<file path="src/rtl/alu_share_arbiter_if.sv">
// Bundles the two requester ports, the shared response path and the ALU
// operand/result bus between the arbiter and its surroundings.
interface alu_share_arbiter_if #(
    parameter int WIDTH  = 32,
    parameter int CTRL_W = 3
);
    logic              req0_valid;
    logic              req0_ready;
    logic [WIDTH-1:0]  req0_a;
    logic [WIDTH-1:0]  req0_b;
    logic [CTRL_W-1:0] req0_ctrl;
    logic              req1_valid;
    logic              req1_ready;
    logic [WIDTH-1:0]  req1_a;
    logic [WIDTH-1:0]  req1_b;
    logic [CTRL_W-1:0] req1_ctrl;
    logic              rsp0_valid;
    logic              rsp0_ready;
    logic              rsp1_valid;
    logic              rsp1_ready;
    logic [WIDTH-1:0]  rsp_out;
    logic              rsp_zero;
    logic [WIDTH-1:0]  alu_a;
    logic [WIDTH-1:0]  alu_b;
    logic [CTRL_W-1:0] alu_ctrl;
    logic [WIDTH-1:0]  alu_out;
    logic              alu_zero;
    logic              busy;
    logic              grant;

    modport slave (
        input  req0_valid, req0_a, req0_b, req0_ctrl,
        input  req1_valid, req1_a, req1_b, req1_ctrl,
        input  rsp0_ready, rsp1_ready, alu_out, alu_zero,
        output req0_ready, req1_ready, rsp0_valid, rsp1_valid,
        output rsp_out, rsp_zero, alu_a, alu_b, alu_ctrl, busy, grant
    );

    modport master (
        output req0_valid, req0_a, req0_b, req0_ctrl,
        output req1_valid, req1_a, req1_b, req1_ctrl,
        output rsp0_ready, rsp1_ready, alu_out, alu_zero,
        input  req0_ready, req1_ready, rsp0_valid, rsp1_valid,
        input  rsp_out, rsp_zero, alu_a, alu_b, alu_ctrl, busy, grant
    );
endinterface

</file>
<file path="src/rtl/alu_share_arbiter.sv">
// Round-robin arbiter sharing one combinational ALU between two requesters:
// accept -> drive ALU from registered operands -> hold result until consumed.
module alu_share_arbiter #(
    parameter int WIDTH  = 32,
    parameter int CTRL_W = 3
) (
    input  logic               clk,
    input  logic               rst,
    alu_share_arbiter_if.slave bus
);
    typedef enum logic [1:0] {IDLE, EXEC, RESP} state_t;

    state_t            state;
    state_t            state_nxt;
    logic              last_grant;
    logic              grant_q;
    logic              winner;
    logic              req_any;
    logic              rsp_hs;
    logic [WIDTH-1:0]  op_a_p0;
    logic [WIDTH-1:0]  op_b_p0;
    logic [CTRL_W-1:0] op_ctrl_p0;
    logic [WIDTH-1:0]  rsp_out_p1;
    logic              rsp_zero_p1;

    // Ties go to the port that did not win last; a lone requester always wins.
    always_comb begin
        req_any = bus.req0_valid | bus.req1_valid;
        if (bus.req0_valid && bus.req1_valid)
            winner = ~last_grant;
        else
            winner = bus.req1_valid;
        rsp_hs = grant_q ? bus.rsp1_ready : bus.rsp0_ready;
    end

    always_ff @(posedge clk) begin
        if (rst)
            state <= IDLE;
        else
            state <= state_nxt;
    end

    always_comb begin
        state_nxt = state;
        case (state)
            IDLE:    if (req_any) state_nxt = EXEC;
            EXEC:    state_nxt = RESP;
            RESP:    if (rsp_hs) state_nxt = IDLE;
            default: state_nxt = IDLE;
        endcase
    end

    always_ff @(posedge clk) begin
        if (rst) begin
            grant_q    <= 1'b0;
            last_grant <= 1'b1;
        end else begin
            if (state == IDLE && req_any)
                grant_q <= winner;
            if (state == RESP && rsp_hs)
                last_grant <= grant_q;
        end
    end

    // Stage p0: operands latched at acceptance feed the ALU through EXEC and beyond.
    always_ff @(posedge clk) begin
        if (rst) begin
            op_a_p0    <= '0;
            op_b_p0    <= '0;
            op_ctrl_p0 <= '0;
        end else if (state == IDLE && req_any) begin
            op_a_p0    <= winner ? bus.req1_a    : bus.req0_a;
            op_b_p0    <= winner ? bus.req1_b    : bus.req0_b;
            op_ctrl_p0 <= winner ? bus.req1_ctrl : bus.req0_ctrl;
        end
    end

    // Stage p1: ALU result captured at the end of EXEC and held through RESP.
    always_ff @(posedge clk) begin
        if (rst) begin
            rsp_out_p1  <= '0;
            rsp_zero_p1 <= 1'b0;
        end else if (state == EXEC) begin
            rsp_out_p1  <= bus.alu_out;
            rsp_zero_p1 <= bus.alu_zero;
        end
    end

    always_comb begin
        bus.req0_ready = 1'b0;
        bus.req1_ready = 1'b0;
        bus.rsp0_valid = 1'b0;
        bus.rsp1_valid = 1'b0;
        case (state)
            IDLE: begin
                bus.req0_ready = bus.req0_valid & ~winner;
                bus.req1_ready = bus.req1_valid &  winner;
            end
            RESP: begin
                bus.rsp0_valid = ~grant_q;
                bus.rsp1_valid =  grant_q;
            end
            default: ;
        endcase
        bus.busy = (state != IDLE);
    end

    assign bus.alu_a    = op_a_p0;
    assign bus.alu_b    = op_b_p0;
    assign bus.alu_ctrl = op_ctrl_p0;
    assign bus.rsp_out  = rsp_out_p1;
    assign bus.rsp_zero = rsp_zero_p1;
    assign bus.grant    = grant_q;
endmodule

</file>
<file path="src/flat_wrapper.sv">
// flat-port wrapper written by rule: the top's interface ports become plain ports
module alu_share_arbiter_flat 
#(
    parameter int WIDTH  = 32,
    parameter int CTRL_W = 3
)
  (clk, rst, bus_req0_valid, bus_req0_a, bus_req0_b, bus_req0_ctrl, bus_req1_valid, bus_req1_a, bus_req1_b, bus_req1_ctrl, bus_rsp0_ready, bus_rsp1_ready, bus_alu_out, bus_alu_zero, bus_req0_ready, bus_req1_ready, bus_rsp0_valid, bus_rsp1_valid, bus_rsp_out, bus_rsp_zero, bus_alu_a, bus_alu_b, bus_alu_ctrl, bus_busy, bus_grant);
  alu_share_arbiter_if #(.WIDTH(WIDTH), .CTRL_W(CTRL_W)) bus_i ();
  input  logic clk;
  input  logic rst;
  input wire logic [$bits(bus_i.req0_valid)-1:0] bus_req0_valid;
  input wire logic [$bits(bus_i.req0_a)-1:0] bus_req0_a;
  input wire logic [$bits(bus_i.req0_b)-1:0] bus_req0_b;
  input wire logic [$bits(bus_i.req0_ctrl)-1:0] bus_req0_ctrl;
  input wire logic [$bits(bus_i.req1_valid)-1:0] bus_req1_valid;
  input wire logic [$bits(bus_i.req1_a)-1:0] bus_req1_a;
  input wire logic [$bits(bus_i.req1_b)-1:0] bus_req1_b;
  input wire logic [$bits(bus_i.req1_ctrl)-1:0] bus_req1_ctrl;
  input wire logic [$bits(bus_i.rsp0_ready)-1:0] bus_rsp0_ready;
  input wire logic [$bits(bus_i.rsp1_ready)-1:0] bus_rsp1_ready;
  input wire logic [$bits(bus_i.alu_out)-1:0] bus_alu_out;
  input wire logic [$bits(bus_i.alu_zero)-1:0] bus_alu_zero;
  output wire logic [$bits(bus_i.req0_ready)-1:0] bus_req0_ready;
  output wire logic [$bits(bus_i.req1_ready)-1:0] bus_req1_ready;
  output wire logic [$bits(bus_i.rsp0_valid)-1:0] bus_rsp0_valid;
  output wire logic [$bits(bus_i.rsp1_valid)-1:0] bus_rsp1_valid;
  output wire logic [$bits(bus_i.rsp_out)-1:0] bus_rsp_out;
  output wire logic [$bits(bus_i.rsp_zero)-1:0] bus_rsp_zero;
  output wire logic [$bits(bus_i.alu_a)-1:0] bus_alu_a;
  output wire logic [$bits(bus_i.alu_b)-1:0] bus_alu_b;
  output wire logic [$bits(bus_i.alu_ctrl)-1:0] bus_alu_ctrl;
  output wire logic [$bits(bus_i.busy)-1:0] bus_busy;
  output wire logic [$bits(bus_i.grant)-1:0] bus_grant;
  assign bus_i.req0_valid = bus_req0_valid;
  assign bus_i.req0_a = bus_req0_a;
  assign bus_i.req0_b = bus_req0_b;
  assign bus_i.req0_ctrl = bus_req0_ctrl;
  assign bus_i.req1_valid = bus_req1_valid;
  assign bus_i.req1_a = bus_req1_a;
  assign bus_i.req1_b = bus_req1_b;
  assign bus_i.req1_ctrl = bus_req1_ctrl;
  assign bus_i.rsp0_ready = bus_rsp0_ready;
  assign bus_i.rsp1_ready = bus_rsp1_ready;
  assign bus_i.alu_out = bus_alu_out;
  assign bus_i.alu_zero = bus_alu_zero;
  assign bus_req0_ready = bus_i.req0_ready;
  assign bus_req1_ready = bus_i.req1_ready;
  assign bus_rsp0_valid = bus_i.rsp0_valid;
  assign bus_rsp1_valid = bus_i.rsp1_valid;
  assign bus_rsp_out = bus_i.rsp_out;
  assign bus_rsp_zero = bus_i.rsp_zero;
  assign bus_alu_a = bus_i.alu_a;
  assign bus_alu_b = bus_i.alu_b;
  assign bus_alu_ctrl = bus_i.alu_ctrl;
  assign bus_busy = bus_i.busy;
  assign bus_grant = bus_i.grant;
  alu_share_arbiter #(.WIDTH(WIDTH), .CTRL_W(CTRL_W)) u_core (.clk(clk), .rst(rst), .bus(bus_i));
endmodule
</file>
<file path="config.mk">
export PLATFORM = asap7
export DESIGN_NAME = alu_share_arbiter_flat
export DESIGN_NICKNAME = d
export VERILOG_FILES = /design/src/rtl/alu_share_arbiter_if.sv /design/src/rtl/alu_share_arbiter.sv /design/src/flat_wrapper.sv
export SDC_FILE = /design/constraint.sdc
export NUM_CORES = 1
export LEC_CHECK = 0
export BUFFER_PORTS_ARGS = -buffer_cell BUFx2_ASAP7_75t_R
export CELL_PAD_IN_SITES_DETAIL_PLACEMENT = 1
export CELL_PAD_IN_SITES_GLOBAL_PLACEMENT = 2
export CORE_MARGIN = 0.75
export CORE_UTILIZATION = 28
export CORNER = TC
export DETAILED_ROUTE_END_ITERATION = 7
export GPL_TIMING_DRIVEN = 0
export PLACE_DENSITY_LB_ADDON = 0.1
export SYNTH_ARGS = -nofsm -noshare
export SYNTH_HDL_FRONTEND = slang
export SYNTH_SLANG_ARGS = --single-unit
</file>
<file path="constraint.sdc">
# times in ps, capacitances in fF
create_clock -name clk -period 305 [get_ports clk]
set_clock_uncertainty 5 [all_clocks]
set_input_delay 15.25 -clock clk [delete_from_list [all_inputs] [get_ports clk]]
set_output_delay 15.25 -clock clk [all_outputs]
set_load 0.5 [all_outputs]
</file>
Word-level counts from Yosys, hierarchy flattened
Cells that the tools add are included.
{"block": "totals", "ff_bits": 104, "latchBits": 0, "mem_bits_rw": 0, "romBits": 0, "word_cells": 36, "n_memories": 0}
{"block": "op_classes", "add_sub_neg": 0, "mul": 0, "div_mod_pow": 0, "n_lt_le_gt_ge": 0, "n_eq_ne": 4, "shift": 0, "n_mux": 12, "bitwise": 6, "reduce_logical": 6}
{"cell": "2-to-1 mux 32 bit", "count": 2}
{"cell": "2-to-1 mux 1 bit", "count": 6}
{"cell": "one-hot mux 2 bit (3 select lines)", "count": 1}
{"cell": "2-to-1 mux 2 bit", "count": 2}
{"cell": "!= test 2 x 1 -> 1 bit, second input constant", "count": 2}
{"cell": "logical AND 1 bit", "count": 3}
{"cell": "2-to-1 mux 3 bit", "count": 1}
{"cell": "NOT 1 bit", "count": 3}
{"cell": "AND 1 bit", "count": 2}
{"cell": "equality test 2 x 1 -> 1 bit, second input constant", "count": 1}
{"cell": "equality test 2 bit, second input constant", "count": 1}
{"cell": "logical NOT 2 bit", "count": 1}
{"cell": "AND reduction 2 bit", "count": 1}
{"cell": "nonzero test 2 bit", "count": 1}
{"cell": "OR 1 bit", "count": 1}

Logic depth before layout (Yosys ltp)
Gate-level depths: netlist of run 1.
{"block": "logic_depth", "word_depth": 5, "depth_mapped": 7, "ltp_nobuf": 4}

Worst setup path before layout of run 1
No wires, ideal clock.
{"block": "synth_timing", "path_kind": "reg2reg", "start": "register u_core.last_grant", "end": "register u_core.op_a_p0[14], in the netlist u_core.bus.alu_a[14]", "t_arrival_ps": 209.5, "required_ps": 279.9, "slack_ps": 70.4, "stages_incl_launch_ff": 6, "period_less_slack_ps": 234.6, "cell_sequence": "DFFHQNx1 OAI21x1 BUFx2 BUFx2 AND2x2 OA211x2"}
{"block": "synth_via", "elab_chain_len": 3}
{"element": "from (decl)", "line": "alu_share_arbiter.sv:15", "source": "logic last_grant;"}
{"element": "from (signal assigned)", "line": "alu_share_arbiter.sv:61", "source": "last_grant <= grant_q;"}
{"element": "NOT 1 bit", "line": "alu_share_arbiter.sv:30", "source": "winner = ~last_grant;"}
{"element": "2-to-1 mux 1 bit", "line": "alu_share_arbiter.sv:29", "source": "if (bus.req0_valid && bus.req1_valid)"}
{"element": "2-to-1 mux 32 bit", "line": "alu_share_arbiter.sv:72", "source": "op_a_p0 <= winner ? bus.req1_a : bus.req0_a;"}
{"element": "to (signal assigned)", "line": "alu_share_arbiter.sv:72"}
{"element": "to (decl)", "line": "alu_share_arbiter.sv:20", "source": "logic [WIDTH-1:0] op_a_p0;"}
Every way passes these cells.
A chain may end at the register's enable or synchronous reset.

Worst setup path after layout of run 1
{"block": "layout_timing", "start": "register u_core.state[1]", "end": "output bus_rsp0_valid"}
{"block": "layout_via", "elab_chain_len": 2}
{"element": "from (decl)", "line": "alu_share_arbiter.sv:13", "source": "state_t state;"}
{"element": "from (signal assigned)", "line": "alu_share_arbiter.sv:40", "source": "state <= state_nxt;"}
{"element": "equality test 2 bit", "line": "alu_share_arbiter.sv:94", "source": "case (state)"}
{"element": "2-to-1 mux 1 bit", "line": "alu_share_arbiter.sv:94"}
{"element": "to (decl)", "line": "flat_wrapper.sv:25", "source": "output wire logic [$bits(bus_i.rsp0_valid)-1:0] bus_rsp0_valid;"}
Every way passes these cells.

==> results of run 1 <==
-- power breakdown --
group | internal (µW) | leakage, µW | total, µW | switching, µW
logic | 250 | 0.0752 | 410 | 160
clock network | 101 | 0.00265 | 260 | 159
registers | 469 | 0.0235 | 497 | 27.8
-- registers in the layout, indices dropped and copies added, names as in the netlist --
signal and count:
u_core.bus.rsp_zero 1, u_core.bus.alu_ctrl 3, u_core.bus.alu_a 32, u_core.last_grant 1, u_core.bus.rsp_out 32, u_core.bus.grant 1, u_core.bus.alu_b 32, u_core.state 2
-- layout make-up --
| type | count | share of cell area, % |
|---|---|---|
| Buffer | 50 | 4.204 |
| Clock buffer | 10 | 1.178 |
| Clock inverter | 6 | 0.9497 |
| Inverter | 107 | 4.078 |
| Multi-Input combinational cell | 354 | 29.64 |
| Sequential cell | 104 | 26.34 |
| Tap cell | 118 | 2.988 |
| Timing Repair Buffer | 483 | 30.62 |
-- stage by stage --
step                      cell area, µm²  util [%]  hold slack (ps)  total power (µW)
final                              115.1     44.62            3.009              1166
after global routing               115.1     44.62         -0.03532              1209
after CTS                          113.4     43.93          0.09193              1167
after detailed placement           97.70     37.86            29.88             861.8
after global placement             97.70     37.86            29.66             859.8
after floorplan                    73.99         -            7.660             739.5
-- synthesized netlist by cell type, types with 3 or more instances --
cell,n
AO21x1_ASAP7_75t_R,67
BUFx3_ASAP7_75t_R,9
BUFx12f_ASAP7_75t_R,5
OR3x1_ASAP7_75t_R,33
OA211x2_ASAP7_75t_R,101
AND3x1_ASAP7_75t_R,3
DFFHQNx1_ASAP7_75t_R,104
NAND2x1_ASAP7_75t_R,68
AND2x2_ASAP7_75t_R,69
NOR2x1_ASAP7_75t_R,3
INVx1_ASAP7_75t_R,106
BUFx2_ASAP7_75t_R,34
-- critical path: stages, from the launching register on --
cell,delay [ps]
DFFHQNx1_ASAP7_75t_R,77
INVx2_ASAP7_75t_R,33
BUFx2_ASAP7_75t_R,40
AND3x1_ASAP7_75t_R,31
BUFx2_ASAP7_75t_R,19
-- layer usage --
layer | up-vias | global-route usage, %
M6 | 0 | 0
M3 | 421 | 17.47
M1 | 2996 | -
M2 | 3717 | 19.77
M5 | 2 | 3.655
M4 | 167 | 3.640
M7 | - | 0
-- logic make-up (layout without fill, tap and decap cells) --
logic type / Yosys count / count (layout) / synth area share (%)
DFF: 104 / 104 / 40.99
buffers and inverters: 157 / 656 / 12.89
AOI/OAI and AO/OA: 174 / 174 / 24.73
and+or+nand+nor: 180 / 180 / 21.40
-- how the worst max path moves through the flow --
| stage | startpoint | endpoint | cells after the start |
|---|---|---|---|
| finish | u_core.state[1] | bus_rsp0_valid | 4 |
| global route | u_core.state[1] | bus_rsp1_valid | 4 |
| CTS | u_core.state[0] | bus_req0_ready | 4 |
| detailed placement | u_core.last_grant | u_core.bus.alu_a[23] | 5 |
| global placement | u_core.last_grant | u_core.bus.alu_a[23] | 5 |
| floorplan | u_core.last_grant | u_core.bus.alu_a[14] | 5 |
-- timing repair --
| action | in CTS | in global routing |
|---|---|---|
| setup buffers | 1 | 2 |
| resized for setup | 0 | 0 |
| hold buffers | 180 | 22 |
| endpoints found under the setup margin | 1 | 3 |
| cloned | 0 | 0 |
| pin swaps | 1 | 0 |
| hold endpoints to repair | 103 | 22 |
==> metrics.txt, run 1 <==
# TYPE chip_impl_metric gauge
chip_impl_info{name="hold-path-endpoint",value="u_core.bus.alu_a[21]"} 1
chip_impl_metric{name="leak_pwr",unit="µW"} 0.1014
chip_impl_metric{name="detailroute.wirelength.m3",unit="mm"} 1.096
chip_impl_metric{name="ir_drop",unit="µV"} 2940
chip_impl_info{name="critPathKind",value="register to output pin"} 1
chip_impl_info{name="worst_r2r_startpoint",value="u_core.state[0]"} 1
chip_impl_metric{name="final_max_slew_viol_count",unit=""} 0
chip_impl_metric{name="final_layout_size_suffix_gt1_share",unit="%"} 65.08
chip_impl_metric{name="multi_input_comb_area",unit="µm²"} 34.13
chip_impl_info{name="synth-main-ff-cell",value="DFFHQNx1_ASAP7_75t_R"} 1
chip_impl_metric{name="dr.first_iter.drc_count",unit=""} 82
chip_impl_metric{name="gp_congestion",unit=""} 0.5342
chip_impl_metric{name="crit_fanout",unit=""} 10
chip_impl_metric{name="io_pins",unit=""} 279
chip_impl_metric{name="layout_area_overhead",unit="%"} 55.61
chip_impl_metric{name="first_global_vias",unit=""} 7688
chip_impl_metric{name="synth.top_cell.area_share",unit="%"} 40.99
chip_impl_metric{name="ctsHtreeMaxLevel",unit=""} 3
chip_impl_metric{name="worstPathArrival",unit="ps"} 270
chip_impl_metric{name="min_path_cells",unit=""} 4
chip_impl_metric{name="async_flop_share",unit="%"} 0
chip_impl_metric{name="final.fill_count",unit=""} 1905
chip_impl_info{name="worst_hold_path_type",value="primary input to register"} 1
chip_impl_metric{name="ff2ff_path_depth",unit=""} 9
chip_impl_metric{name="detail_placement_hpwl",unit="mm"} 1.793
chip_impl_metric{name="fp.dieArea",unit="µm²"} 315.3
chip_impl_info{name="mostFrequentLayoutCell",value="BUFx2_ASAP7_75t_R"} 1
chip_impl_metric{name="effective_utilization_at_floorplan",unit="%"} 28.67
chip_impl_metric{name="period_share",unit="%"} 95.31
chip_impl_info{name="layout.cells.most_common_list",value="BUFx2_ASAP7_75t_R (514), INVx1_ASAP7_75t_R (106), DFFHQNx1_ASAP7_75t_R (104), OA211x2_ASAP7_75t_R (101), AND2x2_ASAP7_75t_R (69)"} 1
chip_impl_metric{name="final_cells",unit=""} 1232
chip_impl_metric{name="powerDensity",unit="mW/mm²"} 10130
chip_impl_metric{name="cts_max_path_buffers",unit=""} 2
chip_impl_metric{name="synthesis.nets",unit=""} 788
chip_impl_metric{name="global_route_wire_length_before_repair",unit="mm"} 3.707
chip_impl_metric{name="numClockSinks",unit=""} 104
chip_impl_metric{name="io_buffers",unit=""} 278
chip_impl_metric{name="dp_worst_slack",unit="ps"} 35.83
chip_impl_info{name="status",value="completed"} 1
chip_impl_metric{name="worst_pin_slew",unit="ps"} 56.50
chip_impl_metric{name="globalRoute.totalOverflow",unit=""} 0
chip_impl_metric{name="source_to_sink_clock_delay_at_the_later_pin_of_the_worst_skew_pair",unit="ps"} 69
chip_impl_metric{name="remaining_drc_errors",unit=""} 0
chip_impl_metric{name="sequential_area_share_after_synthesis",unit="%"} 40.99
chip_impl_info{name="worstSetupEndpointType",value="output pin"} 1
chip_impl_metric{name="vias_after_detailed_routing",unit=""} 7303
chip_impl_info{name="synthTopCellsByArea",value="DFFHQNx1_ASAP7_75t_R (41%), OA211x2_ASAP7_75t_R (16%), AND2x2_ASAP7_75t_R (8.2%)"} 1
chip_impl_info{name="setup.worst_path.start_class",value="register"} 1
chip_impl_metric{name="routedWlPerCell",unit="µm"} 1.955
chip_impl_metric{name="die_width",unit="µm"} 17.76
chip_impl_metric{name="viasPerCell",unit=""} 5.928
chip_impl_metric{name="worst_slack",unit="ps"} 14.30
chip_impl_metric{name="netlist_area",unit="µm²"} 73.99
chip_impl_metric{name="synth_cell_type_count",unit=""} 24
chip_impl_metric{name="largest_net_degree_at_the_start_of_global_routing",unit=""} 20
chip_impl_metric{name="core_area",unit="µm²"} 258.1
chip_impl_metric{name="cts-buffers-inserted",unit=""} 9
chip_impl_metric{name="worstPathRequired",unit="ps"} 285
chip_impl_metric{name="drt-pass1-iter-count",unit=""} 3
chip_impl_info{name="rsz0062_at_grt",value="false"} 1
chip_impl_metric{name="max-cap-violations",unit=""} 0
chip_impl_metric{name="drtAntennaViolNets",unit=""} 0
chip_impl_info{name="cts_root_buf",value="BUFx4_ASAP7_75t_R"} 1
chip_impl_info{name="worstHoldStart",value="bus_req1_a[21]"} 1
chip_impl_metric{name="seq_area",unit="µm²"} 30.33
chip_impl_metric{name="timing.max_slew.rel_slack",unit="%"} 82.34
chip_impl_metric{name="syn-instance-count",unit=""} 615
chip_impl_metric{name="route.final.wire_length",unit="mm"} 2.408
chip_impl_metric{name="ys_ff_latch",unit=""} 104
chip_impl_metric{name="groute.usage.overall",unit="%"} 9.073
chip_impl_metric{name="fin_crit",unit="ps"} 290.7
chip_impl_metric{name="total_length_of_routed_m4_wires",unit="µm"} 212
chip_impl_metric{name="final_net_count",unit=""} 1282
chip_impl_metric{name="hold_viol_final",unit=""} 0
chip_impl_info{name="reg_to_reg_endpoint",value="u_core.bus.alu_a[15]"} 1
chip_impl_metric{name="antenna-diode-count",unit=""} 0
chip_impl_metric{name="synth_area_per_cell",unit="µm²"} 0.1203
chip_impl_info{name="tritoncts",value="done"} 1
chip_impl_info{name="synth_top_area_cell",value="DFFHQNx1_ASAP7_75t_R"} 1
chip_impl_metric{name="timing.setup.tns",unit="ps"} 0
chip_impl_metric{name="timing.fmax",unit="GHz"} 3.440
chip_impl_metric{name="wirelength_m2",unit="µm"} 958
chip_impl_metric{name="report.final.setup_viol",unit=""} 0
chip_impl_metric{name="reg2reg_setup_slack",unit="ps"} 28
chip_impl_metric{name="placementRows",unit=""} 59
chip_impl_metric{name="dp_cells",unit=""} 1011
chip_impl_metric{name="yosys_warnings",unit=""} 1
chip_impl_metric{name="clock_slew_seen_by_the_registers_of_the_worst_setup_and_hold_paths",unit="ps"} 35
chip_impl_metric{name="die_y",unit="µm"} 17.76
(Power assumes the default switching activity.)
==> inputs of run 2 (changes only) <==
- CORE_MARGIN: 0.75 -> 1
==> metrics.txt, run 2 (synthesis results as in run 1) <==
# TYPE chip_impl_metric gauge
chip_impl_metric{name="total_length_of_routed_m4_wires",unit="µm"} 211
chip_impl_metric{name="remaining_drc_errors",unit=""} 0
chip_impl_info{name="mostFrequentLayoutCell",value="BUFx2_ASAP7_75t_R"} 1
chip_impl_info{name="worstSetupEndpointType",value="output pin"} 1
chip_impl_metric{name="groute.usage.overall",unit="%"} 9.277
chip_impl_metric{name="timing.fmax",unit="GHz"} 3.423
chip_impl_metric{name="cts_max_path_buffers",unit=""} 2
chip_impl_metric{name="layout_area_overhead",unit="%"} 58.92
chip_impl_metric{name="clock_slew_seen_by_the_registers_of_the_worst_setup_and_hold_paths",unit="ps"} 38
chip_impl_metric{name="internal_power",unit="µW"} 884.2
chip_impl_metric{name="clock_power_share",unit="%"} 26.1
chip_impl_metric{name="detail_placement_hpwl",unit="mm"} 1.898
chip_impl_metric{name="viasPerCell",unit=""} 5.915
chip_impl_metric{name="final.fill_count",unit=""} 1934
chip_impl_metric{name="worstPathArrival",unit="ps"} 272
chip_impl_metric{name="timing.setup.tns",unit="ps"} 0
chip_impl_info{name="worst_hold_path_type",value="primary input to register"} 1
chip_impl_metric{name="final_net_count",unit=""} 1306
chip_impl_metric{name="source_to_sink_clock_delay_at_the_later_pin_of_the_worst_skew_pair",unit="ps"} 69
chip_impl_metric{name="die_y",unit="µm"} 18.26
chip_impl_metric{name="drtAntennaViolNets",unit=""} 0
chip_impl_info{name="status",value="completed"} 1
chip_impl_metric{name="route.final.wire_length",unit="mm"} 2.589
chip_impl_metric{name="gp_congestion",unit=""} 0.5405
chip_impl_metric{name="period_share",unit="%"} 95.78
chip_impl_metric{name="switching_share",unit="%"} 28.48
chip_impl_metric{name="pwr-share-seq",unit="%"} 40.2
chip_impl_metric{name="design_power_total",unit="µW"} 1236
chip_impl_metric{name="reg2reg_setup_slack",unit="ps"} 22
chip_impl_metric{name="dpl-instance-area",unit="µm²"} 97.70
chip_impl_metric{name="largest_net_degree_at_the_start_of_global_routing",unit=""} 20
chip_impl_info{name="setup.worst_path.start_class",value="register"} 1
chip_impl_metric{name="drt-pass1-iter-count",unit=""} 4
chip_impl_metric{name="ctsHtreeMaxLevel",unit=""} 3
chip_impl_metric{name="leak_pwr",unit="µW"} 0.1042
chip_impl_metric{name="share_comb_of_total_power",unit="%"} 33.7
chip_impl_info{name="cts_root_buf",value="BUFx4_ASAP7_75t_R"} 1
chip_impl_metric{name="dr.first_iter.drc_count",unit=""} 114
chip_impl_metric{name="io_buffers",unit=""} 278
chip_impl_metric{name="final_layout_size_suffix_gt1_share",unit="%"} 65.82
chip_impl_metric{name="globalRoute.totalOverflow",unit=""} 0
chip_impl_metric{name="numClockSinks",unit=""} 104
chip_impl_metric{name="die_width",unit="µm"} 18.26
chip_impl_metric{name="hold_viol_final",unit=""} 0
chip_impl_metric{name="cts-buffers-inserted",unit=""} 9
chip_impl_metric{name="routedWlPerCell",unit="µm"} 2.061
chip_impl_metric{name="crit_fanout",unit=""} 10
chip_impl_info{name="critPathKind",value="register to output pin"} 1
chip_impl_metric{name="placementRows",unit=""} 59
chip_impl_metric{name="timing.max_slew.rel_slack",unit="%"} 82.55
chip_impl_metric{name="report.final.setup_viol",unit=""} 0
chip_impl_info{name="rsz0062_at_grt",value="false"} 1
chip_impl_info{name="top_layer",value="M5"} 1
chip_impl_metric{name="io_pins",unit=""} 279
chip_impl_metric{name="antenna-diode-count",unit=""} 0
chip_impl_metric{name="wirelength_m2",unit="µm"} 991
chip_impl_metric{name="max-cap-violations",unit=""} 0
chip_impl_info{name="tritoncts",value="done"} 1
chip_impl_metric{name="worstPathRequired",unit="ps"} 285
chip_impl_metric{name="final_design_area_no_fill",unit="µm²"} 117.6
chip_impl_metric{name="p_switching",unit="µW"} 352.2
chip_impl_metric{name="ir_drop",unit="µV"} 3050
chip_impl_info{name="layout.cells.most_common_list",value="BUFx2_ASAP7_75t_R (538), INVx1_ASAP7_75t_R (106), DFFHQNx1_ASAP7_75t_R (104), OA211x2_ASAP7_75t_R (101), AND2x2_ASAP7_75t_R (69)"} 1
chip_impl_metric{name="powerDensity",unit="mW/mm²"} 10520
chip_impl_metric{name="detailroute.wirelength.m3",unit="mm"} 1.193
chip_impl_metric{name="first_global_vias",unit=""} 7874
chip_impl_metric{name="worst_pin_slew",unit="ps"} 55.85
chip_impl_metric{name="effective_utilization_at_floorplan",unit="%"} 28.67
chip_impl_metric{name="fp.dieArea",unit="µm²"} 333.3
chip_impl_metric{name="core_area",unit="µm²"} 258.1
chip_impl_metric{name="fin_crit",unit="ps"} 292.1
chip_impl_metric{name="global_route_wire_length_before_repair",unit="mm"} 4.007
chip_impl_metric{name="vias_after_detailed_routing",unit=""} 7429
chip_impl_metric{name="final_max_slew_viol_count",unit=""} 0
run 2: cell count changes in the layout (fill, tap and decap cells not counted), sizes merged:
cell  before  now
INV      111  109
BUF      543  569
run 2: layer usage:
metal	GRT usage, %	vias up
M6	0	0
M2	19.33	3762
M4	3.411	178
M1	-	3044
M5	4.486	0
M7	0	-
M3	18.24	445
run 2: repair_timing:
item | in CTS | in global routing
setup buffers | 0 | 2
endpoints found under the hold margin | 103 | 24
endpoints found under the setup margin | 1 | 2
pin swaps | 1 | 0
hold buffers | 203 | 24
resized for setup | 0 | 1
run 2: metrics by stage:
step                utilization (%)  worst slack [ps]  hold WS (ps)  std cells
finish                        45.57             12.86         2.751       1256
floorplan                         -             70.41         7.660        615
global placement              37.86             34.17         29.61       1011
detailed placement            37.86             38.22         29.05       1011
CTS                           44.81             1.281      0.001589       1230
global route                  45.57             2.342       0.05752       1256
run 2: cell type report:
type | count | area [µm²] | share of cell area [%]
Inverter | 107 | 4.695 | 3.993
Multi-Input combinational cell | 354 | 34.13 | 29.03
Timing Repair Buffer | 507 | 36.99 | 31.46
Sequential cell | 104 | 30.33 | 25.79
Buffer | 50 | 4.855 | 4.129
Clock inverter | 4 | 0.9185 | 0.7812
Tap cell | 118 | 3.441 | 2.926
Clock buffer | 12 | 2.231 | 1.897
run 2: critical path, stage by stage (launching register included):
cell and delay, ps:
DFFHQNx1_ASAP7_75t_R 69, BUFx2_ASAP7_75t_R 40, BUFx2_ASAP7_75t_R 39, AND4x1_ASAP7_75t_R 34, BUFx2_ASAP7_75t_R 19
run 2: worst paths after layout:
kind	start	cells past startpoint	end
max	u_core.state[0]	4	bus_req0_ready
min	bus_req1_b[8]	4	u_core.bus.alu_b[8]
max reg2reg	u_core.state[0]	9	u_core.bus.alu_a[21]
min reg2reg	u_core.bus.rsp_out[12]	2	u_core.bus.rsp_out[12]
run 2: power groups by stage:
stage                     sequential [µW]  combinational [µW]  clock [µW]
after floorplan                       511                 228           0
after global placement                514                 347           0
after detailed placement              515                 349           0
after CTS                             498                 412         326
after global routing                  500                 441         338
final                                 497                 416         323
==> inputs of run 3 (changes only) <==
==> constraint.sdc (replaced) <==
# times in ps, capacitances in fF
create_clock -name clk -period 305 [get_ports clk]
set_clock_uncertainty 5 [all_clocks]
set_input_delay 91.5 -clock clk [delete_from_list [all_inputs] [get_ports clk]]
set_output_delay 91.5 -clock clk [all_outputs]
set_load 0.5 [all_outputs]
==> metrics.txt, run 3 (synthesis results as in run 1) <==
# TYPE chip_impl_metric gauge
chip_impl_info{name="rsz0062_at_grt",value="true"} 1
chip_impl_metric{name="routedWlPerCell",unit="µm"} 2.288
chip_impl_metric{name="fin_util",unit="%"} 39.62
chip_impl_info{name="failed_checks",value="setup timing"} 1
chip_impl_metric{name="timing.fmax",unit="GHz"} 3.276
chip_impl_metric{name="drtAntennaViolNets",unit=""} 0
chip_impl_metric{name="die_width",unit="µm"} 18.26
chip_impl_info{name="status",value="finished with violations"} 1
chip_impl_metric{name="source_to_sink_clock_delay_at_the_later_pin_of_the_worst_skew_pair",unit="ps"} 68
chip_impl_info{name="tritoncts",value="done"} 1
chip_impl_metric{name="powerDensity",unit="mW/mm²"} 11460
chip_impl_metric{name="dp_cells",unit=""} 1011
chip_impl_metric{name="worstPathArrival",unit="ps"} 209
chip_impl_metric{name="max-cap-violations",unit=""} 0
chip_impl_metric{name="dr.first_iter.drc_count",unit=""} 72
chip_impl_metric{name="worst_slack",unit="ps"} -0.2577
chip_impl_metric{name="report.final.setup_viol",unit=""} 1
chip_impl_metric{name="detail_placement_hpwl",unit="mm"} 1.898
chip_impl_info{name="cts_root_buf",value="BUFx4_ASAP7_75t_R"} 1
chip_impl_metric{name="timing.setup.tns",unit="ps"} -0.2577
chip_impl_metric{name="detailroute.wirelength.m3",unit="mm"} 1.030
chip_impl_metric{name="timing.max_slew.rel_slack",unit="%"} 85.50
chip_impl_metric{name="largest_net_degree_at_the_start_of_global_routing",unit=""} 20
chip_impl_metric{name="total_length_of_routed_m4_wires",unit="µm"} 219
chip_impl_metric{name="leak_pwr",unit="µW"} 0.08957
chip_impl_metric{name="placementRows",unit=""} 59
chip_impl_metric{name="cts-buffers-inserted",unit=""} 9
chip_impl_metric{name="route.final.wire_length",unit="mm"} 2.377
chip_impl_metric{name="final_cells",unit=""} 1039
chip_impl_metric{name="vias_after_detailed_routing",unit=""} 6456
chip_impl_metric{name="die_y",unit="µm"} 18.26
chip_impl_metric{name="first_global_vias",unit=""} 6882
chip_impl_metric{name="io_buffers",unit=""} 278
chip_impl_metric{name="drt-pass1-iter-count",unit=""} 3
chip_impl_metric{name="numClockSinks",unit=""} 104
chip_impl_metric{name="groute.usage.overall",unit="%"} 8.646
chip_impl_metric{name="final_net_count",unit=""} 1089
chip_impl_info{name="worstSetupEndpointType",value="output pin"} 1
chip_impl_metric{name="final_layout_size_suffix_gt1_share",unit="%"} 57.98
chip_impl_metric{name="cts-hold-fix-buffers",unit=""} 0
chip_impl_metric{name="effective_utilization_at_floorplan",unit="%"} 28.67
chip_impl_metric{name="gp_congestion",unit=""} 0.5405
chip_impl_metric{name="remaining_drc_errors",unit=""} 0
chip_impl_metric{name="dp_worst_slack",unit="ps"} -45.30
chip_impl_metric{name="fp.dieArea",unit="µm²"} 333.3
chip_impl_metric{name="viasPerCell",unit=""} 6.214
chip_impl_metric{name="core_area",unit="µm²"} 258.1
chip_impl_metric{name="crit_fanout",unit=""} 3
chip_impl_info{name="layout.cells.most_common_list",value="BUFx2_ASAP7_75t_R (303), INVx1_ASAP7_75t_R (105), DFFHQNx1_ASAP7_75t_R (104), OA211x2_ASAP7_75t_R (101), AND2x2_ASAP7_75t_R (69)"} 1
chip_impl_info{name="mostFrequentLayoutCell",value="BUFx2_ASAP7_75t_R"} 1
chip_impl_metric{name="wirelength_m2",unit="µm"} 938
chip_impl_info{name="setup.worst_path.start_class",value="register"} 1
chip_impl_metric{name="fin_crit",unit="ps"} 305.3
chip_impl_metric{name="clock_slew_seen_by_the_registers_of_the_worst_setup_and_hold_paths",unit="ps"} 34
chip_impl_metric{name="ctsHtreeMaxLevel",unit=""} 3
chip_impl_metric{name="final_max_slew_viol_count",unit=""} 0
chip_impl_metric{name="cts_max_path_buffers",unit=""} 2
chip_impl_metric{name="worst_pin_slew",unit="ps"} 46.40
chip_impl_metric{name="ir_drop",unit="µV"} 2893
chip_impl_metric{name="globalRoute.totalOverflow",unit=""} 0
chip_impl_metric{name="io_pins",unit=""} 279
chip_impl_info{name="worst_hold_path_type",value="primary input to register"} 1
chip_impl_metric{name="layout_area_overhead",unit="%"} 38.17
chip_impl_metric{name="global_route_wire_length_before_repair",unit="mm"} 3.678
chip_impl_metric{name="period_share",unit="%"} 100.1
chip_impl_metric{name="antenna-diode-count",unit=""} 0
chip_impl_metric{name="worstPathRequired",unit="ps"} 209
chip_impl_info{name="critPathKind",value="register to output pin"} 1
chip_impl_metric{name="hold_viol_final",unit=""} 0
chip_impl_metric{name="reg2reg_setup_slack",unit="ps"} 30
run 3: changes by cell type in the layout (fill, tap and decap cells not counted):
| cell | previous run | this run |
|---|---|---|
| INVx1_ASAP7_75t_R | 106 | 105 |
| INVx3_ASAP7_75t_R | 0 | 1 |
| BUFx3_ASAP7_75t_R | 12 | 28 |
| NOR2x2_ASAP7_75t_R | 0 | 1 |
| BUFx2_ASAP7_75t_R | 538 | 303 |
| NOR2x1_ASAP7_75t_R | 3 | 2 |
| BUFx6f_ASAP7_75t_R | 1 | 3 |
run 3: routing by layer:
layer / GRT usage (%) / vias up / part of all wire [%]
M7: 0 / - / 0
M6: 0 / 0 / 0
M5: 4.617 / 0 / 8.0
M4: 3.918 / 168 / 9.2
M3: 15.99 / 387 / 43
M2: 18.17 / 3291 / 39
M1: - / 2610 / -
run 3: power breakdown:
group          leakage, µW  internal, µW  switching (µW)
registers           0.0235           469            27.4
clock network      0.00387           162             160
logic               0.0622           208             145
total               0.0896           838             333
run 3: path summary, 6_finish.rpt:
path                                from  cells past startpoint                      to
hold / removal                       rst                      2         u_core.state[0]
hold reg to reg   u_core.bus.rsp_out[12]                      2  u_core.bus.rsp_out[12]
setup reg to reg       u_core.last_grant                      7    u_core.bus.alu_a[16]
setup / recovery       u_core.last_grant                      3          bus_req0_ready
run 3: final cells by class:
type,instances,area [µm²]
clock buffer,12,2.231
inverter,107,4.724
timing repair buffer,293,21.71
tap,118,3.441
sequential,104,30.33
fill,1753,155.8
buffer,47,4.695
multi-input combinational,354,34.19
clock inverter,4,0.9185
run 3: what timing repair did:
item                                    in CTS  in global routing
resized for setup                           11                  3
endpoints found under the setup margin       4                  5
endpoints found under the hold margin        0                  0
pin swaps                                    2                  3
setup buffers                               12                  3
run 3: worst max-delay path, stage by stage, from the launching register on:
cell                  delay, ps
DFFHQNx1_ASAP7_75t_R         62
OAI21x1_ASAP7_75t_R          27
AND4x1_ASAP7_75t_R           34
BUFx3_ASAP7_75t_R            18
run 3: per-stage QoR:
stage / instance area (µm²) / power (µW) / hold WS [ps]
2_1_floorplan: 73.99 / 739.5 / 69.87
3_3_place_gp: 97.70 / 860.8 / 70.54
3_5_place_dp: 97.70 / 863.9 / 70.65
4_1_cts: 102.1 / 1181 / 25.20
5_1_grt: 102.2 / 1213 / 23.75
6_report: 102.2 / 1171 / 28.68
